### src/rtl/fetch_override_sequencer_if.sv
// Bundle between the decode-side override sequencer and the IF/ID fetch buffer.
// master = sequencer side, slave = fetch buffer / pipeline side.
interface fetch_override_sequencer_if #(
   parameter int OPW = 5
);
   logic [OPW-1:0] inst_opcode;
   logic           inst_valid;
   logic           flush;
   logic           stall;
   logic           cs_call;
   logic           cs_ret;
   logic           cs_rti;
   logic           previous_rti;
   logic           fetch_NOP;
   logic           cs_ldm;
   logic           pc_hold;
   logic           busy;

   modport master (
      input  inst_opcode, inst_valid, flush, stall,
      output cs_call, cs_ret, cs_rti, previous_rti, fetch_NOP, cs_ldm, pc_hold, busy
   );

   modport slave (
      output inst_opcode, inst_valid, flush, stall,
      input  cs_call, cs_ret, cs_rti, previous_rti, fetch_NOP, cs_ldm, pc_hold, busy
   );
endinterface

### src/rtl/fetch_override_sequencer.sv
// Expands CALL/RET/RTI/LDM into multi-cycle fetch-buffer override sequences and
// inserts NOP bubbles on flush. Outputs are Moore-decoded from registered state.
module fetch_override_sequencer #(
   parameter int unsigned    OPW           = 5,
   parameter logic [OPW-1:0] OP_CALL       = 5'b11000,
   parameter logic [OPW-1:0] OP_RET        = 5'b11001,
   parameter logic [OPW-1:0] OP_RTI        = 5'b11010,
   parameter logic [OPW-1:0] OP_LDM        = 5'b10010,
   parameter int unsigned    CALL_BUBBLES  = 2,
   parameter int unsigned    RET_BUBBLES   = 3,
   parameter int unsigned    FLUSH_BUBBLES = 2,
   parameter int unsigned    CW            = 3
) (
   input logic                       clk,
   input logic                       reset,
   fetch_override_sequencer_if.master bus
);

   localparam logic [2:0] IDLE      = 3'd0;
   localparam logic [2:0] CALL_PUSH = 3'd1;
   localparam logic [2:0] RET_POP   = 3'd2;
   localparam logic [2:0] RTI_POP   = 3'd3;
   localparam logic [2:0] RTI_FLAGS = 3'd4;
   localparam logic [2:0] LDM_IMM   = 3'd5;
   localparam logic [2:0] BUBBLE    = 3'd6;

   localparam logic [CW-1:0] CALL_CNT  = CW'(CALL_BUBBLES);
   localparam logic [CW-1:0] RET_CNT   = CW'(RET_BUBBLES);
   localparam logic [CW-1:0] FLUSH_CNT = CW'(FLUSH_BUBBLES);

   logic [2:0]    state, state_next;
   logic [CW-1:0] cnt, cnt_next;

   // A zero-length bubble request collapses straight to IDLE.
   function automatic logic [2:0] bubble_or_idle(input logic [CW-1:0] n);
      return (n == '0) ? IDLE : BUBBLE;
   endfunction

   always_comb begin
      state_next = state;
      cnt_next   = cnt;
      if (!bus.stall) begin
         case (state)
            IDLE: begin
               if (bus.flush) begin
                  state_next = bubble_or_idle(FLUSH_CNT);
                  cnt_next   = FLUSH_CNT;
               end else if (bus.inst_valid) begin
                  if (bus.inst_opcode == OP_CALL)      state_next = CALL_PUSH;
                  else if (bus.inst_opcode == OP_RET)  state_next = RET_POP;
                  else if (bus.inst_opcode == OP_RTI)  state_next = RTI_POP;
                  else if (bus.inst_opcode == OP_LDM)  state_next = LDM_IMM;
               end
            end
            // Stack sequences never see flush; they always run to completion.
            CALL_PUSH: begin
               state_next = bubble_or_idle(CALL_CNT);
               cnt_next   = CALL_CNT;
            end
            RET_POP: begin
               state_next = bubble_or_idle(RET_CNT);
               cnt_next   = RET_CNT;
            end
            RTI_POP: state_next = RTI_FLAGS;
            RTI_FLAGS: begin
               state_next = bubble_or_idle(RET_CNT);
               cnt_next   = RET_CNT;
            end
            LDM_IMM: begin
               if (bus.flush) begin
                  state_next = bubble_or_idle(FLUSH_CNT);
                  cnt_next   = FLUSH_CNT;
               end else begin
                  state_next = IDLE;
               end
            end
            BUBBLE: begin
               if (bus.flush) begin
                  state_next = bubble_or_idle(FLUSH_CNT);
                  cnt_next   = FLUSH_CNT;
               end else if (cnt == CW'(1)) begin
                  state_next = IDLE;
                  cnt_next   = '0;
               end else begin
                  cnt_next   = cnt - CW'(1);
               end
            end
            default: begin
               state_next = IDLE;
               cnt_next   = '0;
            end
         endcase
      end
   end

   always_ff @(posedge clk or negedge reset) begin
      if (!reset) begin
         state <= IDLE;
         cnt   <= '0;
      end else begin
         state <= state_next;
         cnt   <= cnt_next;
      end
   end

   assign bus.cs_call      = (state == CALL_PUSH);
   assign bus.pc_hold      = (state == CALL_PUSH);
   assign bus.cs_ret       = (state == RET_POP);
   assign bus.cs_rti       = (state == RTI_POP);
   assign bus.previous_rti = (state == RTI_FLAGS);
   assign bus.cs_ldm       = (state == LDM_IMM);
   assign bus.fetch_NOP    = (state == LDM_IMM) || (state == BUBBLE);
   assign bus.busy         = (state != IDLE);

endmodule

### src/flat_wrapper.sv
// flat-port wrapper written by rule: the top's interface ports become plain ports
module fetch_override_sequencer_flat 
#(
   parameter int unsigned    OPW           = 5,
   parameter logic [OPW-1:0] OP_CALL       = 5'b11000,
   parameter logic [OPW-1:0] OP_RET        = 5'b11001,
   parameter logic [OPW-1:0] OP_RTI        = 5'b11010,
   parameter logic [OPW-1:0] OP_LDM        = 5'b10010,
   parameter int unsigned    CALL_BUBBLES  = 2,
   parameter int unsigned    RET_BUBBLES   = 3,
   parameter int unsigned    FLUSH_BUBBLES = 2,
   parameter int unsigned    CW            = 3
)
  (clk, reset, bus_inst_opcode, bus_inst_valid, bus_flush, bus_stall, bus_cs_call, bus_cs_ret, bus_cs_rti, bus_previous_rti, bus_fetch_NOP, bus_cs_ldm, bus_pc_hold, bus_busy);
  fetch_override_sequencer_if #(.OPW(OPW)) bus_i ();
  input logic clk;
  input logic reset;
  input wire logic [$bits(bus_i.inst_opcode)-1:0] bus_inst_opcode;
  input wire logic [$bits(bus_i.inst_valid)-1:0] bus_inst_valid;
  input wire logic [$bits(bus_i.flush)-1:0] bus_flush;
  input wire logic [$bits(bus_i.stall)-1:0] bus_stall;
  output wire logic [$bits(bus_i.cs_call)-1:0] bus_cs_call;
  output wire logic [$bits(bus_i.cs_ret)-1:0] bus_cs_ret;
  output wire logic [$bits(bus_i.cs_rti)-1:0] bus_cs_rti;
  output wire logic [$bits(bus_i.previous_rti)-1:0] bus_previous_rti;
  output wire logic [$bits(bus_i.fetch_NOP)-1:0] bus_fetch_NOP;
  output wire logic [$bits(bus_i.cs_ldm)-1:0] bus_cs_ldm;
  output wire logic [$bits(bus_i.pc_hold)-1:0] bus_pc_hold;
  output wire logic [$bits(bus_i.busy)-1:0] bus_busy;
  assign bus_i.inst_opcode = bus_inst_opcode;
  assign bus_i.inst_valid = bus_inst_valid;
  assign bus_i.flush = bus_flush;
  assign bus_i.stall = bus_stall;
  assign bus_cs_call = bus_i.cs_call;
  assign bus_cs_ret = bus_i.cs_ret;
  assign bus_cs_rti = bus_i.cs_rti;
  assign bus_previous_rti = bus_i.previous_rti;
  assign bus_fetch_NOP = bus_i.fetch_NOP;
  assign bus_cs_ldm = bus_i.cs_ldm;
  assign bus_pc_hold = bus_i.pc_hold;
  assign bus_busy = bus_i.busy;
  fetch_override_sequencer #(.OPW(OPW), .OP_CALL(OP_CALL), .OP_RET(OP_RET), .OP_RTI(OP_RTI), .OP_LDM(OP_LDM), .CALL_BUBBLES(CALL_BUBBLES), .RET_BUBBLES(RET_BUBBLES), .FLUSH_BUBBLES(FLUSH_BUBBLES), .CW(CW)) u_core (.clk(clk), .reset(reset), .bus(bus_i));
endmodule
### config.mk
export PLATFORM = asap7
export DESIGN_NAME = fetch_override_sequencer_flat
export DESIGN_NICKNAME = d
export VERILOG_FILES = /design/src/rtl/fetch_override_sequencer_if.sv /design/src/rtl/fetch_override_sequencer.sv /design/src/flat_wrapper.sv
export SDC_FILE = /design/constraint.sdc
export NUM_CORES = 1
export LEC_CHECK = 0
export ABC_AREA = 0
export BUFFER_PORTS_ARGS = -buffer_cell BUFx2_ASAP7_75t_R
export CAP_MARGIN = 20
export CORE_MARGIN = 1.2
export CORE_UTILIZATION = 50
export CORNER = WC
export DETAILED_ROUTE_END_ITERATION = 16
export PLACE_DENSITY = 0.83
export SLEW_MARGIN = 20
export SYNTH_ARGS = -nofsm -noshare
export SYNTH_HDL_FRONTEND = slang
export SYNTH_SLANG_ARGS = --single-unit
### constraint.sdc
# times in ps, capacitances in fF
create_clock -name clk -period 1110 [get_ports clk]
set_input_delay 111 -clock clk [delete_from_list [all_inputs] [get_ports clk]]
set_output_delay 111 -clock clk [all_outputs]
set_load 1 [all_outputs]
==> Word-level counts from Yosys, hierarchy flattened <==
Cells that the tools add are included.
{ "totals": {"wordCells": 42, "mem_bits_ro": 0, "input_bits": 10, "latchBits": 0, "ff_bits": 6, "mem_count": 0, "output_inout_bits": 8, "ram_bits": 0} }
{ "op_classes": {"n_bitwise": 2, "n_reduce_logical": 8, "n_eq_ne": 15, "multipliers": 0, "div_mod_pow": 0, "n_mux": 14, "shift": 0, "n_addsub": 1, "order_cmp": 0} }
{ "op_table": {"columns": ["op", "n"], "rows": [
  ["3-bit two-way mux", 12],
  ["3-bit case mux with 5 select lines", 2],
  ["5-bit == test, second input constant", 4],
  ["3-bit == test, second input constant", 3],
  ["3-bit by 1-bit == test with 1-bit output, second input constant", 2],
  ["3-bit by 2-bit == test with 1-bit output, second input constant", 2],
  ["6-bit by 2-bit != test with 1-bit output, second input constant", 1],
  ["4-bit AND reduction", 1],
  ["2-bit OR reduction", 2],
  ["3-bit logical NOT", 1],
  ["3-bit by 2-bit != test with 1-bit output, second input constant", 1],
  ["3-bit != test, second input constant", 1],
  ["3-bit AND reduction", 1],
  ["3-bit nonzero test", 1],
  ["3-bit OR reduction", 1],
  ["3-bit by 1-bit subtractor with 3-bit output, second input constant", 1],
  ["2-bit by 1-bit != test with 1-bit output, second input constant", 1],
  ["1-bit inverter", 2],
  ["1-bit logical OR", 1]
]} }

==> Longest topological paths before layout <==
Gate-level depths: netlist of run 1.
{ "depth": {"ltp_word": 8, "depth_mapped": 6, "ltp_nobuf": 6} }

==> Worst setup path after synthesis of run 1 <==
No wires, ideal clock.
{ "synth_timing": {"path_type": "flip-flop to flip-flop", "startpoint": "reg u_core.state[2]", "endpoint": "reg u_core.cnt[2]", "synth_period_minus_slack_ps": 392.2, "path_stages_with_launch": 6, "path_buffers": 0, "t_arrival_ps": 358.3, "slack_ps": 717.8, "setup_time_ps": 33.9, "t_required_ps": 1076.1, "cell_sequence": "DFFASRHQNx1 -> NAND3x2 -> OR2x2 -> AND4x1 -> AND5x1 -> AO21x2"} }
{ "synth_via": {"elab_chain_cells": 4, "elab_cells_between_ends": 13, "classes_between": "eq/ne: 7; mux: 1; bitwise: 1; reduce/logical: 4"} }
{ "synth_rtl": {"columns": ["element", "line", "rtl"], "rows": [
  ["start: declaration", "fetch_override_sequencer.sv:31", "logic [2:0] state, state_next;"],
  ["start signal: assignment", "fetch_override_sequencer.sv:101", "state <= state_next;"],
  ["3-bit == test / 3-bit logical NOT (equally long branches)", "fetch_override_sequencer.sv:43", "case (state)"],
  ["2-bit OR reduction (no line)", null, null],
  ["2-bit by 1-bit != test with 1-bit output (no line)", null, null],
  ["3-bit AND reduction (no line)", null, null],
  ["end signal: assignment", "fetch_override_sequencer.sv:102", "cnt <= cnt_next;"],
  ["end: declaration", "fetch_override_sequencer.sv:32", "logic [CW-1:0] cnt, cnt_next;"]
]} }
Several ways; a longest one is shown, not always the timed one.
A chain may end at the register's enable or synchronous reset.

==> Worst setup path in the final report of run 1 <==
{ "layout_timing": {"startpoint": "reg u_core.state[1]", "endpoint": "reg u_core.state[2]"} }
{ "layout_via": {"elab_chain_cells": 3, "elab_cells_between_ends": 13, "classes_between": "eq/ne: 9; mux: 1; reduce/logical: 3"} }
{ "layout_rtl": {"columns": ["element", "line"], "rows": [
  ["3-bit by 1-bit == test with 1-bit output, or another cell as far along", "fetch_override_sequencer.sv:43"],
  ["3-bit OR reduction (no line), or another cell as far along", null],
  ["3-bit case mux with 5 select lines / 4-bit AND reduction (equally long branches)", null]
]} }
Several ways; a longest one is shown, not always the timed one.

==> flow_metrics.tcl, run 1 <==
set metrics [dict create \
    outcome "completed" \
    num-fill-cells 108 \
    layout.cells.non_filler 121 \
    drt_iter0_markers 32 \
    slew_violations 0 \
    synth_seq_area_share_pct 26.4 \
    tritoncts "done" \
    layout_min_cycle_time_ps 474 \
    nNetsFinal 105 \
    drc 0 \
    synth_commonest_cells "INVx1 (10), AND3x1 (6), DFFASRHQNx1 (6), AO21x1 (5), OR3x1 (5)" \
    regArea_um2 2.27 \
    synth_area_leaders "DFFASRHQNx1 (26%), AND3x1 (6.1%), AO21x1 (5.1%), BUFx6f (5.1%), INVx1 (5.1%)" \
    slew-limit-headroom_pct 39.3 \
    drt_pass1_iterations 4 \
    synthCells 72 \
    htreeDepth 1 \
    root_buffer "BUFx2" \
    tightest_slew_ps 194 \
    crit_type "register to register" \
    critPathTopFamily "flip-flops" \
    dp_slack_ps 638 \
    synth_warnings 1 \
    row_count 14 \
    cts_inserted_buffers 3 \
    chipHeight_um 6.55 \
    insertedDiodeCount 0 \
    syn_avg_cell_area_um2 0.119 \
    clock_skew_ps 2.43 \
    slowest_delay_ps 163 \
    dp.cells 118 \
    grt_usage_pct 5.75 \
    r2r_start "u_core.state[1]" \
    path_buf_inv 1 \
    synthArstFlopShare_pct 100 \
    place_hpwl_um 144 \
    endpoint_kind "register" \
    rsz0062_at_grt "no" \
    tns_ps 0 \
    setup_viol 0 \
    die_area_um2 42.9 \
    totalWireLength_um 178 \
    grt_max_degree 15 \
    cap_violations 0 \
    r2r_slack_ps 636 \
    finalWeightedCongestion 0.490 \
    hold_path.class "input pin to async pin" \
    fin_area_um2 10.6 \
    ys_ff_latch 6 \
    cts_hold_buffers 0 \
    path_cells "INVx1 > AND4x2 > AO221x1 > OR3x1 > OA21x2" \
    post-route-period-util_pct 42.7 \
    whs_ps 53.4 \
    cp_data_required_time_ps 1134 \
    drive_gt1_share_pct 39.8 \
    cts_setup_buffers 0 \
    cp.depth 5 \
    vias 715 \
    clk_latency_ps 53 \
    grt_overflow 0 \
    io_pins 18 \
    core_area_um2 15.5 \
    grt_pass1_vias 685 \
    cp_max_fo 14 \
    via_per_inst 5.91 \
    p_per_area_mw_per_mm2 3570 \
    netlist_area_um2 8.60 \
    ir_drop_mv 1.15 \
    cts.clk_slew.worst_paths_ps 18 \
    synth_cell_types 27 \
    m2_length_um 67 \
    r2r_end "u_core.state[2]" \
    grt_pass1_wl_um 298 \
    start_util_pct 55.5 \
    setup_slack_ps 636 \
    netlist.area_leader.share_pct 26.4 \
    clkSinkCount 6 \
    hold_viol 0 \
    place_area_um2 10.4 \
    ctsResizeCount 0 \
    portBuffers 17 \
    clock_path_buffers 2 \
    reg2reg_depth 5 \
    p_total_mw 0.0377 \
    multi_input_area_um2 5.19 \
    ant_nets 0 \
    die_width_um 6.55 \
    clock.fmax_ghz 2.11 \
    worst_path_max_delay_cell "DFFASRHQNx1" \
    wl_m3_um 82 \
    synth_top_area_cell "DFFASRHQNx1" \
    cp.arrival_ps 498 \
    ys.flop_type "DFFASRHQNx1" \
    m4_length_um 14 \
    fin_util_pct 68.2 \
    start_kind "register" \
    power_leakage_nw 103 \
    wl_per_cell_um 1.47 \
    area_growth_pct 23.1 \
    yosysMostFrequentCell "INVx1" \
]
-- logic make-up (layout without fill, tap and decap cells) --
family,Yosys count,after routing,synth area share (%)
AO/OA/AOI/OAI,15,15,18.6
XOR/XNOR,2,2,3.73
adder cells (fa/ha/maj),2,2,3.05
buffers and inverters,16,32,12.7
flip-flops,6,6,26.4
other,1,6,0.508
AND/OR/NAND/NOR,30,30,34.9
-- sequential cells by signal (all words and copies together) (netlist names) --
signal        count
u_core.cnt        3
u_core.state      3
-- worst max path at each step --
stage	from	slack (ps)	end
2_1_floorplan	u_core.state[2]	718	u_core.cnt[2]
3_3_place_gp	u_core.state[1]	646	u_core.state[2]
3_5_place_dp	u_core.state[1]	638	u_core.state[2]
4_1_cts	u_core.state[1]	638	u_core.state[2]
5_1_grt	u_core.state[1]	619	u_core.state[2]
6_report	u_core.state[1]	636	u_core.state[2]
-- layer usage --
layer,share of wire (%),track usage [%],vias to the layer above
M7,0,0,-
M6,0,0,0
M5,7.3,4.31,0
M4,7.9,2.00,11
M3,46,9.96,45
M2,38,12.2,373
M1,-,-,286
-- placed cells by master (no fill, tap or decap), drive strengths merged, types with 2 or more instances in the layout --
cell        n
NAND2       2
AND3        6
OR4         4
OR3         5
TIEHI       6
AND2        3
NOR2        2
AND5        2
XOR2        2
INV        12
AOI21       3
MAJ         2
OA21        3
OR2         2
AND4        3
AO21        6
BUF        20
DFFASRHQN   6
-- power by group --
| group | switching (mW) | internal (mW) |
|---|---|---|
| sequential | 0.00579 | 0.00780 |
| clock | 0.00169 | 0.00212 |
| combinational | 0.00865 | 0.0116 |
| total | 0.0161 | 0.0215 |
-- worst register-to-register path: cells and delay by family, from the launching register on --
kind / cells / stage delay, ps
flops: 1 / 163
simple gates: 2 / 117
compound gates: 2 / 109
buf+inv: 1 / 57
-- layout make-up --
cell class	count	share of cell area [%]
Clock buffer	3	2.07
Timing Repair Buffer	17	11.7
Inverter	12	5.51
Multi-Input combinational cell	49	49.0
Tie cell	6	2.48
Sequential cell	6	21.5
Tap cell	28	7.71
No activity file was read; power rests on OpenSTA's default activity.
==> run 2, diff against run 1 <==
--- a/config.mk
+++ b/config.mk
@@ -9,10 +9,10 @@
 export BUFFER_PORTS_ARGS = -buffer_cell BUFx2_ASAP7_75t_R
 export CAP_MARGIN = 20
 export CORE_MARGIN = 1.2
-export CORE_UTILIZATION = 50
+export CORE_UTILIZATION = 46
 export CORNER = WC
 export DETAILED_ROUTE_END_ITERATION = 16
-export PLACE_DENSITY = 0.83
+export PLACE_DENSITY = 0.81
 export SLEW_MARGIN = 20
 export SYNTH_ARGS = -nofsm -noshare
 export SYNTH_HDL_FRONTEND = slang
==> constraint.sdc (replaced) <==
# times in ps, capacitances in fF
create_clock -name clk -period 414 [get_ports clk]
set_input_delay 41.4 -clock clk [delete_from_list [all_inputs] [get_ports clk]]
set_output_delay 41.4 -clock clk [all_outputs]
set_load 1 [all_outputs]
==> run 2 against run 1 <==
Against the previous run: die area rose by 5.5%; combinational power rose to 3.3 times the previous value; hold slack got worse by 47 ps; clock power rose to 2.8 times the previous value; wire length rose by 5.1%; first-iteration DRC count fell by 63%; clock-buffer cell count did not move; highest routed layer unchanged; design area rose by 5.5%.
==> flow_metrics.tcl, run 2 (synthesized netlist as in run 1, its figures left out) <==
set metrics [dict create \
    clock_skew_ps 3.54 \
    drt_pass1_iterations 2 \
    hold_path.class "input pin to async pin" \
    post-route-period-util_pct 96.5 \
    mostFrequentLayoutCell "BUFx2" \
    core_area_um2 17.3 \
    p_per_area_mw_per_mm2 9550 \
    ir_drop_mv 3.48 \
    via_per_inst 6.03 \
    final_cell_mix "BUFx2 (26), INVx1 (10), AND3x1 (6), DFFASRHQNx1 (6), TIEHIx1 (6)" \
    power_leakage_nw 112 \
    outcome "completed" \
    rsz0062_at_grt "no" \
    cts.clk_slew.worst_paths_ps 21 \
    clk_latency_ps 54 \
    drt_iter0_markers 12 \
    grt_pass1_wl_um 308 \
    cts_setup_buffers 0 \
    die_width_um 6.72 \
    dp_slack_ps 22.7 \
    cp_data_required_time_ps 436 \
    nNetsFinal 112 \
    vias 784 \
    cp.arrival_ps 422 \
    grt_max_degree 10 \
    chipHeight_um 6.72 \
    p_total_mw 0.107 \
    grt_usage_pct 5.68 \
    hold_viol 0 \
    crit_type "register to register" \
    drc 0 \
    start_kind "register" \
    ctsResizeCount 0 \
    crit_start "u_core.state[1]" \
    cp_max_fo 8 \
    clock.fmax_ghz 2.50 \
    fin_util_pct 64.6 \
    clock_path_buffers 2 \
    setup_slack_ps 14.4 \
    slew-limit-headroom_pct 66.2 \
    endpoint_kind "register" \
    area_growth_pct 29.8 \
    totalWireLength_um 187 \
    portBuffers 17 \
    htreeDepth 1 \
    reg_top3 "u_core.cnt x3, u_core.state x3" \
    tns_ps 0 \
    grt_overflow 0 \
    wl_per_cell_um 1.44 \
    io_pins 18 \
    slew_violations 0 \
    r2r_start "u_core.state[1]" \
    tightest_slew_ps 108 \
    start_util_pct 49.8 \
    cts_inserted_buffers 3 \
    die_area_um2 45.2 \
    cap_violations 0 \
    drive_gt1_share_pct 44.0 \
    grt_pass1_vias 724 \
    tritoncts "done" \
    root_buffer "BUFx2" \
    insertedDiodeCount 0 \
    clkSinkCount 6 \
    setup_viol 0 \
    finalWeightedCongestion 0.542 \
    whs_ps 6.30 \
    layout_min_cycle_time_ps 400 \
    row_count 15 \
    ant_nets 0 \
    place_hpwl_um 151 \
]
[run 2: changes by cell type in the layout (fill, tap and decap cells not counted), sizes merged]
| cell | before | now |
|---|---|---|
| BUF | 20 | 27 |
[run 2: repair_timing]
| action | 4_1_cts | 5_1_grt |
|---|---|---|
| hold buffers | 1 | 0 |
| setup endpoints to repair | 0 | 0 |
| endpoints found under the hold margin | 6 | 0 |
[run 2: worst paths after layout]
path                                         to  slack [ps]  cells past startpoint
worst max-delay path              u_core.cnt[2]          14                      5
worst min-delay path            u_core.state[1]           6                      2
worst max register to register    u_core.cnt[2]          14                      5
worst min register to register    u_core.cnt[2]         121                      2
max in group asynchronous         u_core.cnt[0]         390                      2
min in group clk                u_core.state[0]          27                      3
[run 2: metrics by stage]
stage / instance area, um2 / std cells
final: 11.2 / 130
after global routing: 11.2 / 130
after CTS: 11.2 / 130
after detailed placement: 10.9 / 126
after global placement: 10.9 / 126
after floorplan: 8.82 / 77
[run 2: per-layer routing]
layer  wire length, um  global-route usage, %
M2                  61                   11.5
M3                  87                   10.5
M4                  26                   2.33
M5                  12                   3.69
M6                   0                      0
M7                   0                      0
[run 2: layout make-up]
cell class,count,area [um2]
fill,98,6.11
tap,30,0.875
timing repair buffer,24,1.76
multi-input combinational,49,5.19
sequential,6,2.27
inverter,12,0.583
tie,6,0.262
clock buffer,3,0.219
[run 2: power breakdown]
| group | switching, mW | internal, mW |
|---|---|---|
| sequential | 0.00886 | 0.0209 |
| clock | 0.00502 | 0.00572 |
| combinational | 0.0309 | 0.0351 |
[run 2: critical path, stage by stage (launching register included)]
cell         delay (ps)
DFFASRHQNx1         112
BUFx2                64
OR3x1                42
AND4x1               58
AND5x1               65
AO21x2               27
==> run 3, diff against run 2 <==
--- a/config.mk
+++ b/config.mk
@@ -9,10 +9,10 @@
 export BUFFER_PORTS_ARGS = -buffer_cell BUFx2_ASAP7_75t_R
 export CAP_MARGIN = 20
 export CORE_MARGIN = 1.2
-export CORE_UTILIZATION = 46
+export CORE_UTILIZATION = 45
 export CORNER = WC
 export DETAILED_ROUTE_END_ITERATION = 16
-export PLACE_DENSITY = 0.81
+export PLACE_DENSITY = 0.77
 export SLEW_MARGIN = 20
 export SYNTH_ARGS = -nofsm -noshare
 export SYNTH_HDL_FRONTEND = slang
==> constraint.sdc (replaced) <==
# times in ps, capacitances in fF
create_clock -name clk -period 480 [get_ports clk]
set_input_delay 48 -clock clk [delete_from_list [all_inputs] [get_ports clk]]
set_output_delay 48 -clock clk [all_outputs]
set_load 1 [all_outputs]
==> run 3 against run 2 <==
Against the previous run: hold slack gained 7.3 ps; critical endpoint is now u_core.state[2]; critical path type unchanged; combinational power shrank 21%; highest routed layer unchanged; global-route usage shrank 0.48 points.
==> flow_metrics.tcl, run 3 (synthesized netlist as in run 1, its figures left out) <==
set metrics [dict create \
    mostFrequentLayoutCell "BUFx2" \
    whs_ps 13.6 \
    totalWireLength_um 173 \
    grt_pass1_vias 707 \
    finalWeightedCongestion 0.457 \
    busiest_layer "M3" \
    die_width_um 6.77 \
    drt_iter0_markers 19 \
    chipHeight_um 6.77 \
    grt_pass1_wl_um 299 \
    cts_setup_buffers 0 \
    row_count 15 \
    endpoint_kind "register" \
    hold_path.class "input pin to async pin" \
    clkSinkCount 6 \
    layout_min_cycle_time_ps 423 \
    grt_util_m2_pct 10.1 \
    die_area_um2 45.9 \
    tns_ps 0 \
    clk_latency_ps 52 \
    cp_max_fo 7 \
    start_util_pct 49.2 \
    clock_skew_ps 2.65 \
    rsz0062_at_grt "no" \
    power_leakage_nw 106 \
    area_growth_pct 26.3 \
    grt_usage_pct 5.20 \
    tritoncts "done" \
    via_per_inst 5.68 \
    final_cell_mix "BUFx2 (23), INVx1 (10), AND3x1 (6), DFFASRHQNx1 (6), TIEHIx1 (6)" \
    fin_area_um2 10.9 \
    cap_violations 0 \
    layout.cells.non_filler 126 \
    use_m4_pct 1.73 \
    m4_length_um 16 \
    num-fill-cells 110 \
    post-route-period-util_pct 88.2 \
    m3_usage_pct 10.8 \
    p_total_mw 0.0883 \
    crit_type "register to register" \
    drive_gt1_share_pct 41.7 \
    clock_path_buffers 2 \
    grt_overflow 0 \
    hold_viol 0 \
    p_per_area_mw_per_mm2 8130 \
    place_area_um2 10.6 \
    ir_drop_mv 2.12 \
    vias 716 \
    nNetsFinal 108 \
    grt_max_degree 13 \
    drt_pass1_iterations 3 \
    ant_nets 0 \
    wl_per_cell_um 1.37 \
    io_pins 18 \
    ctsResizeCount 0 \
    root_buffer "BUFx2" \
    core_area_um2 17.5 \
    insertedDiodeCount 0 \
    setup_viol 0 \
    htreeDepth 1 \
    outcome "completed" \
    wl_m3_um 88 \
    cp.arrival_ps 447 \
    m2_length_um 63 \
    dp.cells 122 \
    cts.clk_slew.worst_paths_ps 19 \
    clock.fmax_ghz 2.36 \
    slew-limit-headroom_pct 57.2 \
    tightest_slew_ps 137 \
    place_hpwl_um 144 \
    cts_inserted_buffers 3 \
    reg_top3 "u_core.cnt x3, u_core.state x3" \
    portBuffers 17 \
    cp_data_required_time_ps 504 \
    drc 0 \
    slew_violations 0 \
    start_kind "register" \
]
-- run 3: cell count changes in the layout (fill, tap and decap cells not counted), sizes merged --
cell	change
BUF	-4
-- run 3: critical path: stages (launching register included) --
cell and delay [ps]:
DFFASRHQNx1 142, INVx4 35, AND4x2 70, AO221x1 75, OR3x1 39, OA21x2 31
-- run 3: report_power, final --
part           switching (mW)  total [mW]  internal (mW)
Sequential            0.00949      0.0275         0.0180
Clock                 0.00384     0.00876        0.00492
Combinational          0.0242      0.0520         0.0278
-- run 3: metal layers --
layer  up-vias  part of all wire (%)
M1         292                     -
M3          35                    51
M6           0                     0
M4           7                   9.2
M2         382                    36
M7           -                     0
M5           0                   2.9
-- run 3: path summary, 6_finish.rpt --
| path | cells after the start | slack [ps] | startpoint | to |
|---|---|---|---|---|
| setup / recovery | 5 | 57 | u_core.state[2] | u_core.state[2] |
| hold / removal | 2 | 14 | reset | u_core.state[0] |
| setup reg to reg | 5 | 57 | u_core.state[2] | u_core.state[2] |
| hold reg to reg | 2 | 118 | u_core.cnt[2] | u_core.cnt[2] |
| max in group asynchronous | 2 | 451 | reset | u_core.cnt[1] |
| min in group clk | 3 | 36 | bus_stall | u_core.state[0] |
-- run 3: cell type report --
| class | count | area (um2) | area share (%) |
|---|---|---|---|
| sequential | 6 | 2.27 | 20.9 |
| tie | 6 | 0.262 | 2.42 |
| tap | 30 | 0.875 | 8.05 |
| multi-input combinational | 49 | 5.19 | 47.8 |
| inverter | 12 | 0.583 | 5.37 |
| clock buffer | 3 | 0.219 | 2.01 |
| timing repair buffer | 20 | 1.46 | 13.4 |
-- run 3: timing repair --
| action | in CTS | in global routing |
|---|---|---|
| hold buffers | 1 | 0 |
| endpoints found under the hold margin | 6 | 0 |
| setup endpoints to repair | 0 | 0 |
-- run 3: metrics by stage --
step	worst slack (ps)	utilization, %
finish	56.7	62.1
global route	46.0	62.1
CTS	59.5	62.1
detailed placement	60.4	60.4
global placement	59.6	60.4
floorplan	87.8	-
